==> src/rtl/swi_byte_entry_if.sv <==
// Switch-entry bus: raw switch bank in, assembled byte, strobe, counter and LED status out.
// The master drives the switches; the entry block is the slave.
interface swi_byte_entry_if #(
    parameter int NBITS_SW = 8
);
    logic [NBITS_SW-1:0] SWI;
    logic [7:0]          data_out;
    logic                data_valid;
    logic [7:0]          byte_count;
    logic [NBITS_SW-1:0] LED;

    modport master (
        output SWI,
        input  data_out,
        input  data_valid,
        input  byte_count,
        input  LED
    );

    modport slave (
        input  SWI,
        output data_out,
        output data_valid,
        output byte_count,
        output LED
    );
endinterface

==> src/rtl/swi_byte_entry.sv <==
// Two-nibble byte entry from board switches: synchronise, debounce, detect key presses,
// assemble {hi, lo} on the enter key, and mirror progress on the LEDs.
module swi_byte_entry #(
    parameter int NBITS_SW  = 8,
    parameter int DB_CYCLES = 3,
    parameter int CNT_BITS  = 4
) (
    input  logic              clk_2,
    input  logic              reset,
    swi_byte_entry_if.slave   bus
);
    localparam logic [CNT_BITS-1:0] DB_LAST = CNT_BITS'(DB_CYCLES - 1);

    typedef enum logic {
        S_HI = 1'b0,
        S_LO = 1'b1
    } state_t;

    logic [NBITS_SW-1:0] s1_q;
    logic [NBITS_SW-1:0] s2_q;
    logic [NBITS_SW-1:0] db_q;
    logic [NBITS_SW-1:0] db_dly_q;

    state_t              state_q;
    logic [3:0]          hi_nib_q;
    logic [7:0]          data_out_q;
    logic                data_valid_q;
    logic [7:0]          byte_count_q;
    logic [NBITS_SW-1:0] led_q;

    logic enter_p;
    logic clear_p;
    logic capture_hi;
    logic capture_lo;
    logic byte_ready_d;
    logic state_lo_d;

    always_ff @(posedge clk_2 or posedge reset) begin
        if (reset) begin
            s1_q     <= '0;
            s2_q     <= '0;
            db_dly_q <= '0;
        end else begin
            s1_q     <= bus.SWI;
            s2_q     <= s1_q;
            db_dly_q <= db_q;
        end
    end

    // Each bit only flips after s2 has disagreed with it for DB_CYCLES consecutive edges.
    generate
        for (genvar gi = 0; gi < NBITS_SW; gi++) begin : g_db
            logic [CNT_BITS-1:0] cnt_q;

            always_ff @(posedge clk_2 or posedge reset) begin
                if (reset) begin
                    cnt_q    <= '0;
                    db_q[gi] <= 1'b0;
                end else if (s2_q[gi] == db_q[gi]) begin
                    cnt_q    <= '0;
                end else if (cnt_q == DB_LAST) begin
                    db_q[gi] <= s2_q[gi];
                    cnt_q    <= '0;
                end else begin
                    cnt_q    <= cnt_q + 1'b1;
                end
            end
        end
    endgenerate

    assign enter_p = db_q[7] & ~db_dly_q[7];
    assign clear_p = db_q[6] & ~db_dly_q[6];

    // Clear dominates: an enter arriving with a clear is simply dropped.
    assign capture_hi   = enter_p & ~clear_p & (state_q == S_HI);
    assign capture_lo   = enter_p & ~clear_p & (state_q == S_LO);
    assign byte_ready_d = capture_lo | (led_q[5] & ~clear_p);
    assign state_lo_d   = capture_hi | ((state_q == S_LO) & ~capture_lo & ~clear_p);

    always_ff @(posedge clk_2 or posedge reset) begin
        if (reset) begin
            state_q      <= S_HI;
            hi_nib_q     <= 4'h0;
            data_out_q   <= 8'h00;
            data_valid_q <= 1'b0;
            byte_count_q <= 8'h00;
            led_q        <= '0;
        end else begin
            data_valid_q <= 1'b0;
            if (clear_p) begin
                state_q  <= S_HI;
                hi_nib_q <= 4'h0;
            end else if (enter_p) begin
                case (state_q)
                    S_HI: begin
                        hi_nib_q <= db_q[3:0];
                        state_q  <= S_LO;
                    end
                    S_LO: begin
                        data_out_q   <= {hi_nib_q, db_q[3:0]};
                        data_valid_q <= 1'b1;
                        byte_count_q <= byte_count_q + 8'd1;
                        state_q      <= S_HI;
                    end
                    default: state_q <= S_HI;
                endcase
            end
            led_q <= {db_q[7], db_q[6], byte_ready_d, state_lo_d, db_q[3:0]};
        end
    end

    assign bus.data_out   = data_out_q;
    assign bus.data_valid = data_valid_q;
    assign bus.byte_count = byte_count_q;
    assign bus.LED        = led_q;
endmodule

==> src/flat_wrapper.sv <==
// flat-port wrapper written by rule: the top's interface ports become plain ports
module swi_byte_entry_flat 
#(
    parameter int NBITS_SW  = 8,
    parameter int DB_CYCLES = 3,
    parameter int CNT_BITS  = 4
)
  (clk_2, reset, bus_SWI, bus_data_out, bus_data_valid, bus_byte_count, bus_LED);
  swi_byte_entry_if #(.NBITS_SW(NBITS_SW)) bus_i ();
  input  logic clk_2;
  input  logic reset;
  input wire logic [$bits(bus_i.SWI)-1:0] bus_SWI;
  output wire logic [$bits(bus_i.data_out)-1:0] bus_data_out;
  output wire logic [$bits(bus_i.data_valid)-1:0] bus_data_valid;
  output wire logic [$bits(bus_i.byte_count)-1:0] bus_byte_count;
  output wire logic [$bits(bus_i.LED)-1:0] bus_LED;
  assign bus_i.SWI = bus_SWI;
  assign bus_data_out = bus_i.data_out;
  assign bus_data_valid = bus_i.data_valid;
  assign bus_byte_count = bus_i.byte_count;
  assign bus_LED = bus_i.LED;
  swi_byte_entry #(.NBITS_SW(NBITS_SW), .DB_CYCLES(DB_CYCLES), .CNT_BITS(CNT_BITS)) u_core (.clk_2(clk_2), .reset(reset), .bus(bus_i));
endmodule
==> config.mk <==
export PLATFORM = asap7
export DESIGN_NAME = swi_byte_entry_flat
export DESIGN_NICKNAME = d
export VERILOG_FILES = /design/src/rtl/swi_byte_entry_if.sv /design/src/rtl/swi_byte_entry.sv /design/src/flat_wrapper.sv
export SDC_FILE = /design/constraint.sdc
export NUM_CORES = 1
export LEC_CHECK = 0
export ABC_AREA = 1
export ABC_CLOCK_PERIOD_IN_PS = 220
export BUFFER_PORTS_ARGS = -buffer_cell BUFx2_ASAP7_75t_R
export CORE_ASPECT_RATIO = 0.9
export CORE_UTILIZATION = 35
export CORNER = BC
export CTS_BUF_LIST = BUFx4_ASAP7_75t_R BUFx8_ASAP7_75t_R
export DETAILED_ROUTE_END_ITERATION = 6
export PLACE_DENSITY_LB_ADDON = 0.05
export RECOVER_POWER = 100
export REMOVE_ABC_BUFFERS = 1
export SYNTH_ARGS = -nofsm -noshare
export SYNTH_HDL_FRONTEND = slang
export SYNTH_SLANG_ARGS = --single-unit
==> constraint.sdc <==
# times in ps, capacitances in fF
create_clock -name clk_2 -period 220 [get_ports clk_2]
set_input_delay 22 -clock clk_2 [delete_from_list [all_inputs] [get_ports clk_2]]
set_output_delay 22 -clock clk_2 [all_outputs]
set_load 5 [all_outputs]
==> results_tabular.tex, run 1 <==
\begin{tabular}{lr}
\hline
Metric & Value \\
\hline
\multicolumn{2}{l}{\textbf{Status}} \\
\quad Result of the run & finished, final reports clean \\
\multicolumn{2}{l}{\textbf{Route}} \\
\quad Post-detailed-route wirelength per cell & around 1.4 um \\
\quad Initial drt markers & 93 \\
\quad Residual DRC count & 0 \\
\quad Via count of the routed design & approximately 2700 \\
\quad Antenna violation net count after detailed routing & 0 \\
\quad Mean number of vias per cell & around 5.3 \\
\quad Detailed Routing Iterations Pass 1 & 4 \\
\quad Detailed Route WL & slightly below 700 um \\
\multicolumn{2}{l}{\textbf{Floorplanning}} \\
\quad Overall die area & about 180 um2 \\
\quad Total I/O pin count & 35 \\
\quad Die span in x & around 14 um \\
\quad Total core area & approximately 130 um2 \\
\quad Initial cell density of the core & 0.357 \\
\quad Site row count & 40 \\
\quad Vertical die dimension & between 10 and 15 um \\
\multicolumn{2}{l}{\textbf{Clocking}} \\
\quad Clock sink count & a little over 70 \\
\quad Hold bufs inserted after CTS & 20 \\
\quad CTS buffer count & 9 \\
\quad Number of levels the H-tree was split into & 3 \\
\quad Clock tree from TritonCTS & built \\
\quad Root buffer selected by CTS & BUFx4\_ASAP7\_75t\_R \\
\quad Count of cells resized by post-cts repair & 0 \\
\quad \# Post-CTS Setup Buffers & 0 \\
\quad Clock transition time at the flip-flop clock pins of the worst setup and hold paths & 17 ps \\
\quad Worst skew pair latency & roughly 47 ps \\
\quad Clock Path Buffers & 2 \\
\multicolumn{2}{l}{\textbf{Logic synthesis}} \\
\quad Flop and latch count out of synthesis & roughly 70 \\
\quad Most area-hungry cell type in the Yosys netlist & DFFASRHQNx1\_ASAP7\_75t\_R \\
\quad Count of warnings emitted by yosys & 1 \\
\quad Number of standard cells after synthesis & 289 \\
\quad Distinct cell type count after synthesis & 27 \\
\quad Most area-consuming cells after synthesis & DFFASRHQNx1\_ASAP7\_75t\_R 59\%, INVx1\_ASAP7\_75t\_R 6.0\%, NOR2x1\_ASAP7\_75t\_R 6.0\%, XOR2x2\_ASAP7\_75t\_R 3.1\%, AND3x1\_ASAP7\_75t\_R 2.8\% \\
\quad Flip-flop cell with the highest count after synthesis & DFFASRHQNx1\_ASAP7\_75t\_R \\
\quad Sequential element share of the synthesized area & 0.586 \\
\quad Area share of the largest cell type after synthesis & 0.586 \\
\quad Async SR Flop Fraction & 1.00 \\
\quad Mean instance size in the synthesized netlist & around 0.16 um2 \\
\quad Mapped Area & roughly 47 um2 \\
\multicolumn{2}{l}{\textbf{Final layout}} \\
\quad Number of antenna diodes & 0 \\
\quad Summed area of non-filler cells in the final layout & 57.3 um2 \\
\quad P\&R area growth vs syn & 23.0\% \\
\quad Number of nets in the finished design & 435 \\
\quad Share of final-layout standard cells stronger than drive strength 1 & 0.280 \\
\quad Number of fill cells & between 600 and 700 \\
\multicolumn{2}{l}{\textbf{Flow run}} \\
\quad Max-cap violations & 0 \\
\multicolumn{2}{l}{\textbf{Timing}} \\
\quad Hold violation total from the final report & 0 \\
\quad RSZ-0062 raised after global routing & no \\
\quad Maximum clock frequency & between 5000 and 6000 MHz \\
\quad Number of pins with negative max-slew slack in the final report & 0 \\
\quad Clock skew & 3.00 ps \\
\quad Post-layout min period & 178 ps \\
\quad Headroom to the max-slew limit & 0.638 \\
\quad Period Utilization, post-route & 0.811 \\
\quad Tightest Pin Transition & roughly 120 ps \\
\quad Total Neg Setup Slack & 0 ps \\
\quad Final setup vio count & 0 \\
\multicolumn{2}{l}{\textbf{Global route}} \\
\quad Pin count of the biggest net entering global routing & 36 \\
\quad Total global-route track usage & 0.0515 \\
\quad Vias in the first global route & 2620 \\
\quad Final global-route overflow total & 0 \\
\quad First-pass GRT wire length & 1.17 mm \\
\multicolumn{2}{l}{\textbf{Worst setup path}} \\
\quad Crit. End Element & register \\
\quad Largest delay contributor family on the critical path & simple AND/OR/NAND/NOR gates \\
\quad Critical-path maximum fanout & 4 \\
\quad Slack of the worst reg-to-reg path & $\sim$42 ps \\
\quad Number of cells traversed by the worst register-to-register path & 4 \\
\quad Slowest CP cell & DFFASRHQNx1\_ASAP7\_75t\_R \\
\quad Data arrival time of the critical path & 211 ps \\
\quad Type of the setup path with the least slack & register to register \\
\quad Capture point of the worst reg-to-reg path & u\_core.bus.byte\_count[4] \\
\quad Sort of element at the start of the critical path & register \\
\quad CP peak stage delay & 58 ps \\
\quad RR Startpoint & u\_core.bus.byte\_count[0] \\
\quad Count of buffering cells on the critical path with inverters included & 0 \\
\quad Most used cell along the critical path & NOR2x1\_ASAP7\_75t\_R \\
\quad Critical path, cell by cell & NOR2x1, NAND3x2, NOR2x1, XOR2x2 \\
\quad Endpoint required time on the critical path & approximately 250 ps \\
\multicolumn{2}{l}{\textbf{Power}} \\
\quad PD cells & $\sim$30000 nW/um2 \\
\quad Leakage & 0.0240 uW \\
\quad Worst IR Drop VDD & 0.00617 V \\
\quad PnR Total Power & about 1700 uW \\
\multicolumn{2}{l}{\textbf{Hold path}} \\
\quad Hold Path Depth & 4 \\
\quad Worst Hold End & u\_core.s1\_q[1] \\
\quad Launch instance of the worst min-delay path & bus\_SWI[1] \\
\quad Class of the worst hold path & input port to register \\
\multicolumn{2}{l}{\textbf{Placement}} \\
\quad Routability congestion estimate from global placement & just over 0.5 \\
\quad Number of port buffers & 32 \\
\quad HPWL reported at the end of detailed placement & 494 um \\
\quad Post-Place Cell Area & 54.5 um2 \\
\hline
\end{tabular}
-- cell usage in the layout (no fill, tap or decap) --
master,Yosys,final
DFFASRHQNx1_ASAP7_75t_R,72,72
TIEHIx1_ASAP7_75t_R,1,72
INVx1_ASAP7_75t_R,64,65
BUFx2_ASAP7_75t_R,0,56
NOR2x1_ASAP7_75t_R,32,34
AND3x1_ASAP7_75t_R,15,15
NAND2x1_ASAP7_75t_R,13,13
OA21x2_ASAP7_75t_R,12,12
AO21x1_ASAP7_75t_R,10,10
AND2x2_ASAP7_75t_R,10,10
BUFx4_ASAP7_75t_R,0,10
XOR2x2_ASAP7_75t_R,9,9
AO21x2_ASAP7_75t_R,8,8
NOR3x1_ASAP7_75t_R,8,8
AO22x1_ASAP7_75t_R,4,4
OAI21x1_ASAP7_75t_R,4,4
AOI21x1_ASAP7_75t_R,4,4
NAND3x1_ASAP7_75t_R,4,4
XNOR2x2_ASAP7_75t_R,4,4
INVx3_ASAP7_75t_R,1,3
INVx2_ASAP7_75t_R,2,2
NAND2x2_ASAP7_75t_R,2,2
XOR2x1_ASAP7_75t_R,2,2
OR4x1_ASAP7_75t_R,2,2
BUFx8_ASAP7_75t_R,0,2
INVx4_ASAP7_75t_R,1,1
NAND3x2_ASAP7_75t_R,1,1
-- layer usage --
metal	wire, um	vias up	global-route usage	share of wire
M1	-	1072	-	-
M4	53	27	0.0296	0.076
M6	0	0	0	0
M2	298	1541	0.111	0.43
M7	0	-	0	0
M3	324	82	0.0982	0.47
M5	18	0	0.0161	0.026
-- area by class of cell --
cell class / instances / area [um2] / area share
Timing Repair Buffer: 56 / 4.08 / 0.0712
Tie cell: 72 / 3.15 / 0.0549
Inverter: 68 / 3.06 / 0.0534
Multi-Input combinational cell: 146 / 15.8 / 0.276
Clock inverter: 3 / 0.204 / 0.00356
Sequential cell: 72 / 27.3 / 0.476
Clock buffer: 12 / 1.37 / 0.0239
Tap cell: 80 / 2.33 / 0.0407
-- cells in the mapped netlist (4+ instances only) --
master,count
DFFASRHQNx1_ASAP7_75t_R,72
INVx1_ASAP7_75t_R,64
NOR2x1_ASAP7_75t_R,32
AND3x1_ASAP7_75t_R,15
NAND2x1_ASAP7_75t_R,13
OA21x2_ASAP7_75t_R,12
AND2x2_ASAP7_75t_R,10
AO21x1_ASAP7_75t_R,10
XOR2x2_ASAP7_75t_R,9
AO21x2_ASAP7_75t_R,8
NOR3x1_ASAP7_75t_R,8
AO22x1_ASAP7_75t_R,4
AOI21x1_ASAP7_75t_R,4
NAND3x1_ASAP7_75t_R,4
OAI21x1_ASAP7_75t_R,4
XNOR2x2_ASAP7_75t_R,4
-- state kept, by name, summed over array words and instances, names as in the netlist --
signal and cells:
u_core.bus.LED 2, u_core.s1_q 6, u_core.db_dly_q 6, u_core.state_q 1, u_core.hi_nib_q 4, u_core.s2_q 6
u_core.bus.byte_count 8, u_core.bus.data_valid 1, u_core.bus.data_out 8, u_core.db_q 6, u_core.g_db.cnt_q 24
-- worst register-to-register path, stage by stage, from the launching register on --
cell and delay (ps):
DFFASRHQNx1_ASAP7_75t_R 58, NOR2x1_ASAP7_75t_R 33, NAND3x2_ASAP7_75t_R 22, NOR2x1_ASAP7_75t_R 23, XOR2x2_ASAP7_75t_R 29
-- kinds of logic (layout without fill, tap and decap cells) --
group	after synthesis	count (layout)	share of synthesized area
AO/OA/AOI/OAI	42	42	0.0939
AND/OR/NAND/NOR	89	89	0.196
XOR/XNOR	15	15	0.0523
flip-flops	72	72	0.586
other	1	72	0.000939
buffers and inverters	70	139	0.0710
-- power breakdown --
| part | switching, uW | internal, uW |
|---|---|---|
| Sequential | 120 | 594 |
| Clock | 166 | 155 |
| Combinational | 390 | 304 |
-- metrics by stage --
stage	utilization	worst slack, ps	instances	hold slack, ps
6_report	0.439	41.5	509	8.38
5_1_grt	0.439	34.9	509	4.80
4_1_cts	0.441	46.5	509	5.80
3_5_place_dp	0.418	49.4	474	23.1
3_3_place_gp	0.418	51.0	474	23.1
2_1_floorplan	-	38.6	358	12.0
-- how the worst max path moves through the flow --
| stage | start | endpoint | slack [ps] | cells after the start |
|---|---|---|---|---|
| floorplan | u_core.db_dly_q[7] | u_core.bus.byte_count[4] | 39 | 5 |
| global placement | u_core.bus.byte_count[0] | u_core.bus.byte_count[4] | 51 | 4 |
| detailed placement | u_core.bus.byte_count[0] | u_core.bus.byte_count[4] | 49 | 4 |
| CTS | u_core.bus.byte_count[0] | u_core.bus.byte_count[4] | 47 | 4 |
| global route | u_core.bus.byte_count[0] | u_core.bus.byte_count[4] | 35 | 4 |
| finish | u_core.bus.byte_count[0] | u_core.bus.byte_count[4] | 42 | 4 |
Note: power is estimated with default switching activity, not from simulation.
==> run 2, diff against run 1 <==
--- a/config.mk
+++ b/config.mk
@@ -6,7 +6,7 @@
 export NUM_CORES = 1
 export LEC_CHECK = 0
 export ABC_AREA = 1
-export ABC_CLOCK_PERIOD_IN_PS = 220
+export ABC_CLOCK_PERIOD_IN_PS = 140
 export BUFFER_PORTS_ARGS = -buffer_cell BUFx2_ASAP7_75t_R
 export CORE_ASPECT_RATIO = 0.9
 export CORE_UTILIZATION = 35
==> constraint.sdc (replaced) <==
# times in ps, capacitances in fF
create_clock -name clk_2 -period 140 [get_ports clk_2]
set_input_delay 14 -clock clk_2 [delete_from_list [all_inputs] [get_ports clk_2]]
set_output_delay 14 -clock clk_2 [all_outputs]
set_load 5 [all_outputs]
==> run 2 against run 1 <==
Effect of this change:
- the run now ends with negative setup slack unresolved
- total power increased by 77%
- fmax grew 18%
- die area unchanged
- clock skew is 0.36 ps lower
- via count rose by 6.9%
- final cell count grew 11%
- critical path depth is 2 higher
- sequential power up 51%
- sequential cell count unchanged
- register-to-register slack got worse by 53 ps
==> results_tabular.tex, run 2 (synthesis results as in run 1) <==
\begin{tabular}{lr}
\hline
Metric & Value \\
\hline
\multicolumn{2}{l}{\textbf{Final layout}} \\
\quad Max reg flops & 24 \\
\quad Number of antenna diodes & 0 \\
\quad Summed area of non-filler cells in the final layout & $\sim$63 um2 \\
\quad Share of final-layout standard cells stronger than drive strength 1 & 0.387 \\
\quad Largest register by flop count & u\_core.g\_db.cnt\_q \\
\quad Highest-count cells in the layout ignoring fill and taps & 72 x DFFASRHQNx1\_ASAP7\_75t\_R, 72 x TIEHIx1\_ASAP7\_75t\_R, 57 x INVx1\_ASAP7\_75t\_R \\
\quad Number of fill cells & a little over 700 \\
\quad Number of nets in the finished design & 493 \\
\quad P\&R area growth vs syn & 35.8\% \\
\quad Count of placed standard cells in the final layout, fillers left out & $\sim$570 \\
\multicolumn{2}{l}{\textbf{Route}} \\
\quad Detailed Route WL & $\sim$720 um \\
\quad Detailed Routing Iterations Pass 1 & 3 \\
\quad Via count of the routed design & about 2900 \\
\quad Antenna violation net count after detailed routing & 0 \\
\quad Residual DRC count & 0 \\
\quad Post-detailed-route wirelength per cell & around 1.3 um \\
\quad Initial drt markers & 37 \\
\quad Mean number of vias per cell & between 5 and 6 \\
\multicolumn{2}{l}{\textbf{Timing}} \\
\quad Headroom to the max-slew limit & 0.665 \\
\quad Clock skew & 2.65 ps \\
\quad Tightest Pin Transition & approximately 110 ps \\
\quad Worst setup slack after layout & -11.7 ps \\
\quad Total Neg Setup Slack & -193 ps \\
\quad RSZ-0062 raised after global routing & yes \\
\quad Final setup vio count & 28 \\
\quad Worst hold margin & around 13 ps \\
\quad Post-layout min period & 152 ps \\
\quad Period Utilization, post-route & 1.08 \\
\quad Number of pins with negative max-slew slack in the final report & 0 \\
\quad Hold violation total from the final report & 0 \\
\quad Maximum clock frequency & about 6600 MHz \\
\multicolumn{2}{l}{\textbf{Placement}} \\
\quad Routability congestion estimate from global placement & around 0.50 \\
\quad Number of port buffers & 32 \\
\quad HPWL reported at the end of detailed placement & around 530 um \\
\quad Post-Place Cell Area & about 58 um2 \\
\quad Cell count after placement & roughly 510 \\
\multicolumn{2}{l}{\textbf{Power}} \\
\quad PD cells & about 48000 nW/um2 \\
\quad Worst IR Drop VDD & between 0.01 and 0.015 V \\
\quad Leakage & approximately 0.03 uW \\
\quad PnR Total Power & between 3000 and 4000 uW \\
\multicolumn{2}{l}{\textbf{Worst setup path}} \\
\quad Critical-path maximum fanout & 5 \\
\quad Critical path, cell by cell & BUFx3, AOI21x1, NAND2x2, BUFx6f, OA21x2, NOR2x1 \\
\quad RR Startpoint & u\_core.db\_dly\_q[6] \\
\quad Slack of the worst reg-to-reg path & -12 ps \\
\quad Worst setup path end & u\_core.bus.byte\_count[3] \\
\quad Endpoint required time on the critical path & between 150 and 200 ps \\
\quad Sort of element at the start of the critical path & register \\
\quad CP peak stage delay & around 47 ps \\
\quad Slowest CP cell & DFFASRHQNx1\_ASAP7\_75t\_R \\
\quad Number of cells traversed by the worst register-to-register path & 6 \\
\quad Start point of the critical path & u\_core.db\_dly\_q[6] \\
\quad Capture point of the worst reg-to-reg path & u\_core.bus.byte\_count[3] \\
\quad Data arrival time of the critical path & 184 ps \\
\quad Crit. End Element & register \\
\quad Type of the setup path with the least slack & register to register \\
\multicolumn{2}{l}{\textbf{Clocking}} \\
\quad Clock sink count & 72 \\
\quad Clock Path Buffers & 2 \\
\quad Root buffer selected by CTS & BUFx4\_ASAP7\_75t\_R \\
\quad Worst skew pair latency & about 46 ps \\
\quad Clock tree from TritonCTS & built \\
\quad Clock transition time at the flip-flop clock pins of the worst setup and hold paths & 16 ps \\
\quad CTS buffer count & 9 \\
\quad Number of levels the H-tree was split into & 3 \\
\multicolumn{2}{l}{\textbf{Floorplanning}} \\
\quad Initial cell density of the core & 0.357 \\
\quad Die span in x & between 10 and 15 um \\
\quad Total core area & between 100 and 150 um2 \\
\quad Total I/O pin count & 35 \\
\quad Overall die area & 183 um2 \\
\quad Site row count & 40 \\
\quad Vertical die dimension & around 13 um \\
\multicolumn{2}{l}{\textbf{Hold path}} \\
\quad Class of the worst hold path & input port to register \\
\multicolumn{2}{l}{\textbf{Flow run}} \\
\quad Max-cap violations & 0 \\
\multicolumn{2}{l}{\textbf{Global route}} \\
\quad First-pass GRT wire length & 1.28 mm \\
\quad Vias in the first global route & 2897 \\
\quad Pin count of the biggest net entering global routing & 28 \\
\quad Total global-route track usage & 0.0554 \\
\quad Final global-route overflow total & 0 \\
\multicolumn{2}{l}{\textbf{Status}} \\
\quad Violations in the final reports & negative setup slack \\
\quad Result of the run & finished, violations left \\
\hline
\end{tabular}
## run 2: changes by cell type in the layout (fill, tap and decap cells not counted), sizes merged
cell,change
BUF,+59
INV,-2
## run 2: critical path, delay by kind of cell, from the launching register on
kind | cells | cell delay (ps)
DFF | 1 | 47
buffers and inverters | 2 | 37
AOI/OAI and AO/OA | 2 | 31
and+or+nand+nor | 2 | 20
## run 2: worst min path at each step
stage                     from              to  slack (ps)  cells past startpoint
global placement    bus_SWI[0]  u_core.s1_q[0]          15                      1
detailed placement  bus_SWI[6]  u_core.s1_q[6]          15                      1
floorplan           bus_SWI[0]  u_core.s1_q[0]           4                      0
CTS                      reset  u_core.s1_q[0]         0.3                      4
finish              bus_SWI[3]  u_core.s1_q[3]          13                      5
global route        bus_SWI[6]  u_core.s1_q[6]          10                      5
## run 2: timing repair
action | in CTS | in global routing
endpoints found under the setup margin | 34 | 36
resized for setup | 28 | 8
setup buffers | 15 | 4
hold buffers | 26 | 0
hold endpoints to repair | 21 | 0
pin swaps | 7 | 4
## run 2: layout make-up
type	instances	area, um2	share of cell area
clock buffer	13	1.40	0.0221
clock inverter	1	0.0583	0.000922
inverter	68	3.18	0.0503
multi-input combinational	146	16.0	0.252
sequential	72	27.3	0.432
tap	80	2.33	0.0369
tie	72	3.15	0.0498
timing repair buffer	114	9.89	0.156
## run 2: metal layers
| metal | global-route usage | routed length (um) | up-vias |
|---|---|---|---|
| M6 | 0 | 0 | 0 |
| M5 | 0.0228 | 24 | 0 |
| M3 | 0.106 | 345 | 72 |
| M7 | 0 | 0 | - |
| M2 | 0.121 | 306 | 1623 |
| M1 | - | - | 1186 |
| M4 | 0.0254 | 46 | 28 |
## run 2: per-stage QoR
| step | setup WS, ps | utilization |
|---|---|---|
| 6_report | -11.7 | 0.484 |
| 5_1_grt | -17.3 | 0.484 |
| 4_1_cts | -11.8 | 0.482 |
| 3_5_place_dp | -6.27 | 0.442 |
| 3_3_place_gp | -5.75 | 0.442 |
| 2_1_floorplan | -41.4 | - |
## run 2: where the power goes
group | leakage (uW) | switching, uW | internal [uW]
sequential | 0.00783 | 142 | 933
clock | 0.00110 | 247 | 238
combinational | 0.0217 | 738 | 760
==> run 3, diff against run 2 <==
--- a/config.mk
+++ b/config.mk
@@ -14,7 +14,6 @@
 export CTS_BUF_LIST = BUFx4_ASAP7_75t_R BUFx8_ASAP7_75t_R
 export DETAILED_ROUTE_END_ITERATION = 6
 export PLACE_DENSITY_LB_ADDON = 0.05
-export RECOVER_POWER = 100
 export REMOVE_ABC_BUFFERS = 1
 export SYNTH_ARGS = -nofsm -noshare
 export SYNTH_HDL_FRONTEND = slang
==> run 3 against run 2 <==
Effect of this change:
- the flow still finishes with violations (negative setup slack)
- fmax barely moved
- non-clock buffer count did not move
- wire length did not move
- count of clock-buffer cells in the layout did not move
- global-route usage did not move
- combinational power barely moved
- critical path type unchanged
- largest cell class unchanged
==> results_tabular.tex, run 3 (synthesis results as in run 1) <==
\begin{tabular}{lr}
\hline
Metric & Value \\
\hline
\multicolumn{2}{l}{\textbf{Final layout}} \\
\quad Max reg flops & 24 \\
\quad Highest-count cells in the layout ignoring fill and taps & 72 x DFFASRHQNx1\_ASAP7\_75t\_R, 72 x TIEHIx1\_ASAP7\_75t\_R, 56 x INVx1\_ASAP7\_75t\_R \\
\quad P\&R area growth vs syn & 36.3\% \\
\quad Share of final-layout standard cells stronger than drive strength 1 & 0.391 \\
\quad Number of fill cells & 703 \\
\quad Final core area utilization & 0.486 \\
\quad Number of nets in the finished design & 493 \\
\quad Largest register by flop count & u\_core.g\_db.cnt\_q \\
\quad Number of antenna diodes & 0 \\
\multicolumn{2}{l}{\textbf{Route}} \\
\quad Mean number of vias per cell & roughly 5.1 \\
\quad Via count of the routed design & about 2900 \\
\quad Total M3 wirelength after detailed routing & 346 um \\
\quad Detailed Routing Iterations Pass 1 & 3 \\
\quad Post-detailed-route wirelength per cell & between 1 and 1.5 um \\
\quad Length of routed wiring on M2 & about 300 um \\
\quad Length of routed M4 wiring & around 45 um \\
\quad Initial drt markers & 38 \\
\quad Antenna violation net count after detailed routing & 0 \\
\quad Residual DRC count & 0 \\
\quad Detailed Route WL & roughly 720 um \\
\multicolumn{2}{l}{\textbf{Clocking}} \\
\quad Clock Path Buffers & 2 \\
\quad Number of levels the H-tree was split into & 3 \\
\quad CTS buffer count & 9 \\
\quad Worst skew pair latency & around 46 ps \\
\quad Clock transition time at the flip-flop clock pins of the worst setup and hold paths & 15 ps \\
\quad Clock tree from TritonCTS & built \\
\quad Root buffer selected by CTS & BUFx4\_ASAP7\_75t\_R \\
\quad Clock sink count & 72 \\
\multicolumn{2}{l}{\textbf{Floorplanning}} \\
\quad Site row count & 40 \\
\quad Die span in x & $\sim$14 um \\
\quad Overall die area & approximately 180 um2 \\
\quad Total I/O pin count & 35 \\
\quad Total core area & around 130 um2 \\
\quad Initial cell density of the core & 0.357 \\
\quad Vertical die dimension & $\sim$13 um \\
\multicolumn{2}{l}{\textbf{Placement}} \\
\quad Pre-CTS setup slack & -6.27 ps \\
\quad Number of port buffers & 32 \\
\quad HPWL reported at the end of detailed placement & approximately 530 um \\
\quad Routability congestion estimate from global placement & a little over 0.5 \\
\multicolumn{2}{l}{\textbf{Timing}} \\
\quad Final setup vio count & 28 \\
\quad Worst setup slack after layout & -11.8 ps \\
\quad Clock skew & around 2.8 ps \\
\quad Tightest Pin Transition & between 50 and 60 ps \\
\quad Total Neg Setup Slack & -175 ps \\
\quad RSZ-0062 raised after global routing & yes \\
\quad Maximum clock frequency & approximately 6600 MHz \\
\quad Worst hold margin & roughly 2.2 ps \\
\quad Headroom to the max-slew limit & 0.818 \\
\quad Period Utilization, post-route & 1.08 \\
\quad Number of pins with negative max-slew slack in the final report & 0 \\
\quad Hold violation total from the final report & 0 \\
\quad Post-layout min period & approximately 150 ps \\
\multicolumn{2}{l}{\textbf{Power}} \\
\quad Internal power & about 2000 uW \\
\quad Net switching power & $\sim$1100 uW \\
\quad PD cells & about 48000 nW/um2 \\
\quad Part of the total power dissipated in the clock network & 0.158 \\
\quad Leakage & approximately 0.031 uW \\
\quad Worst IR Drop VDD & 0.0107 V \\
\quad Seq pwr share & 0.350 \\
\quad PnR Total Power & a little over 3000 uW \\
\quad Share of total power in combinational logic & 0.493 \\
\quad Switching part of the total power & 0.368 \\
\multicolumn{2}{l}{\textbf{Global route}} \\
\quad Global routing M2 resource utilization & 0.121 \\
\quad Vias in the first global route & between 2000 and 3000 \\
\quad M4 usage & 0.0254 \\
\quad First-pass GRT wire length & between 1 and 1.5 mm \\
\quad Grt M3 use & 0.106 \\
\quad Pin count of the biggest net entering global routing & 28 \\
\quad Total global-route track usage & 0.0554 \\
\quad Top Usage Layer GRT & M2 \\
\quad Final global-route overflow total & 0 \\
\multicolumn{2}{l}{\textbf{Worst setup path}} \\
\quad Data arrival time of the critical path & 184 ps \\
\quad Type of the setup path with the least slack & register to register \\
\quad Crit. End Element & register \\
\quad Endpoint required time on the critical path & roughly 170 ps \\
\quad Slowest CP cell & DFFASRHQNx1\_ASAP7\_75t\_R \\
\quad Sort of element at the start of the critical path & register \\
\quad Critical-path maximum fanout & 5 \\
\quad Count of buffering cells on the critical path with inverters included & 2 \\
\quad Critical path, cell by cell & BUFx3, AOI21x1, NAND2x2, BUFx6f, OA21x2, NOR2x1 \\
\quad Largest delay contributor family on the critical path & flip-flops \\
\quad CP peak stage delay & 47 ps \\
\multicolumn{2}{l}{\textbf{Hold path}} \\
\quad Class of the worst hold path & input port to asynchronous set/reset pin \\
\multicolumn{2}{l}{\textbf{Status}} \\
\quad Result of the run & finished, violations left \\
\quad Violations in the final reports & negative setup slack \\
\multicolumn{2}{l}{\textbf{Flow run}} \\
\quad Max-cap violations & 0 \\
\hline
\end{tabular}
==> run 3: path summary, 6_finish.rpt <==
| kind | cells after the start | slack (ps) | to | start |
|---|---|---|---|---|
| worst min-delay path | 4 | 2 | u_core.g_db[6].cnt_q[2] | reset |
| max in group asynchronous | 5 | 87 | u_core.g_db[2].cnt_q[0] | reset |
| worst max-delay path | 6 | -12 | u_core.bus.byte_count[3] | u_core.db_dly_q[6] |
| worst max register to register | 6 | -12 | u_core.bus.byte_count[3] | u_core.db_dly_q[6] |
| min in group clk_2 | 5 | 13 | u_core.s1_q[3] | bus_SWI[3] |
| worst min register to register | 1 | 31 | u_core.s2_q[3] | u_core.s1_q[3] |
==> run 3: per-stage QoR <==
stage               cells  area (um2)
finish                566        63.5
global route          566        63.5
CTS                   562        62.9
detailed placement    508        57.7
global placement      508        57.7
floorplan             358        49.5
==> run 3: cell type report <==
type / instances / area [um2] / area share
clock buffer: 13 / 1.40 / 0.0220
tie: 72 / 3.15 / 0.0496
inverter: 68 / 3.19 / 0.0503
clock inverter: 1 / 0.0583 / 0.000918
multi-input combinational: 146 / 16.0 / 0.252
sequential: 72 / 27.3 / 0.430
tap: 80 / 2.33 / 0.0367
timing repair buffer: 114 / 10.1 / 0.159
==> run 3: power groups by stage <==
stage | logic (uW) | registers [uW] | clock network, uW
floorplan | 910 | 1130 | 0
global placement | 1350 | 1100 | 0
detailed placement | 1350 | 1100 | 0
CTS | 1500 | 1080 | 500
global route | 1590 | 1090 | 523
finish | 1520 | 1080 | 485
==> run 3: worst register-to-register path: cells and delay by family (launching register included) <==
family / cells / stage delay [ps]
AO/OA/AOI/OAI: 2 / 32
flip-flops: 1 / 47
buffers and inverters: 2 / 38
AND/OR/NAND/NOR: 2 / 21
==> run 3: routing by layer <==
layer / part of all wire / vias up
M3: 0.48 / 70
M4: 0.062 / 27
M6: 0 / 0
M5: 0.033 / 0
M1: - / 1186
M2: 0.42 / 1621
M7: 0 / -
==> run 3: timing repair <==
action,in CTS,in global routing
setup buffers,15,4
hold buffers,26,0
pin swaps,7,4
resized for setup,28,8
endpoints found under the hold margin,21,0
endpoints found under the setup margin,34,36
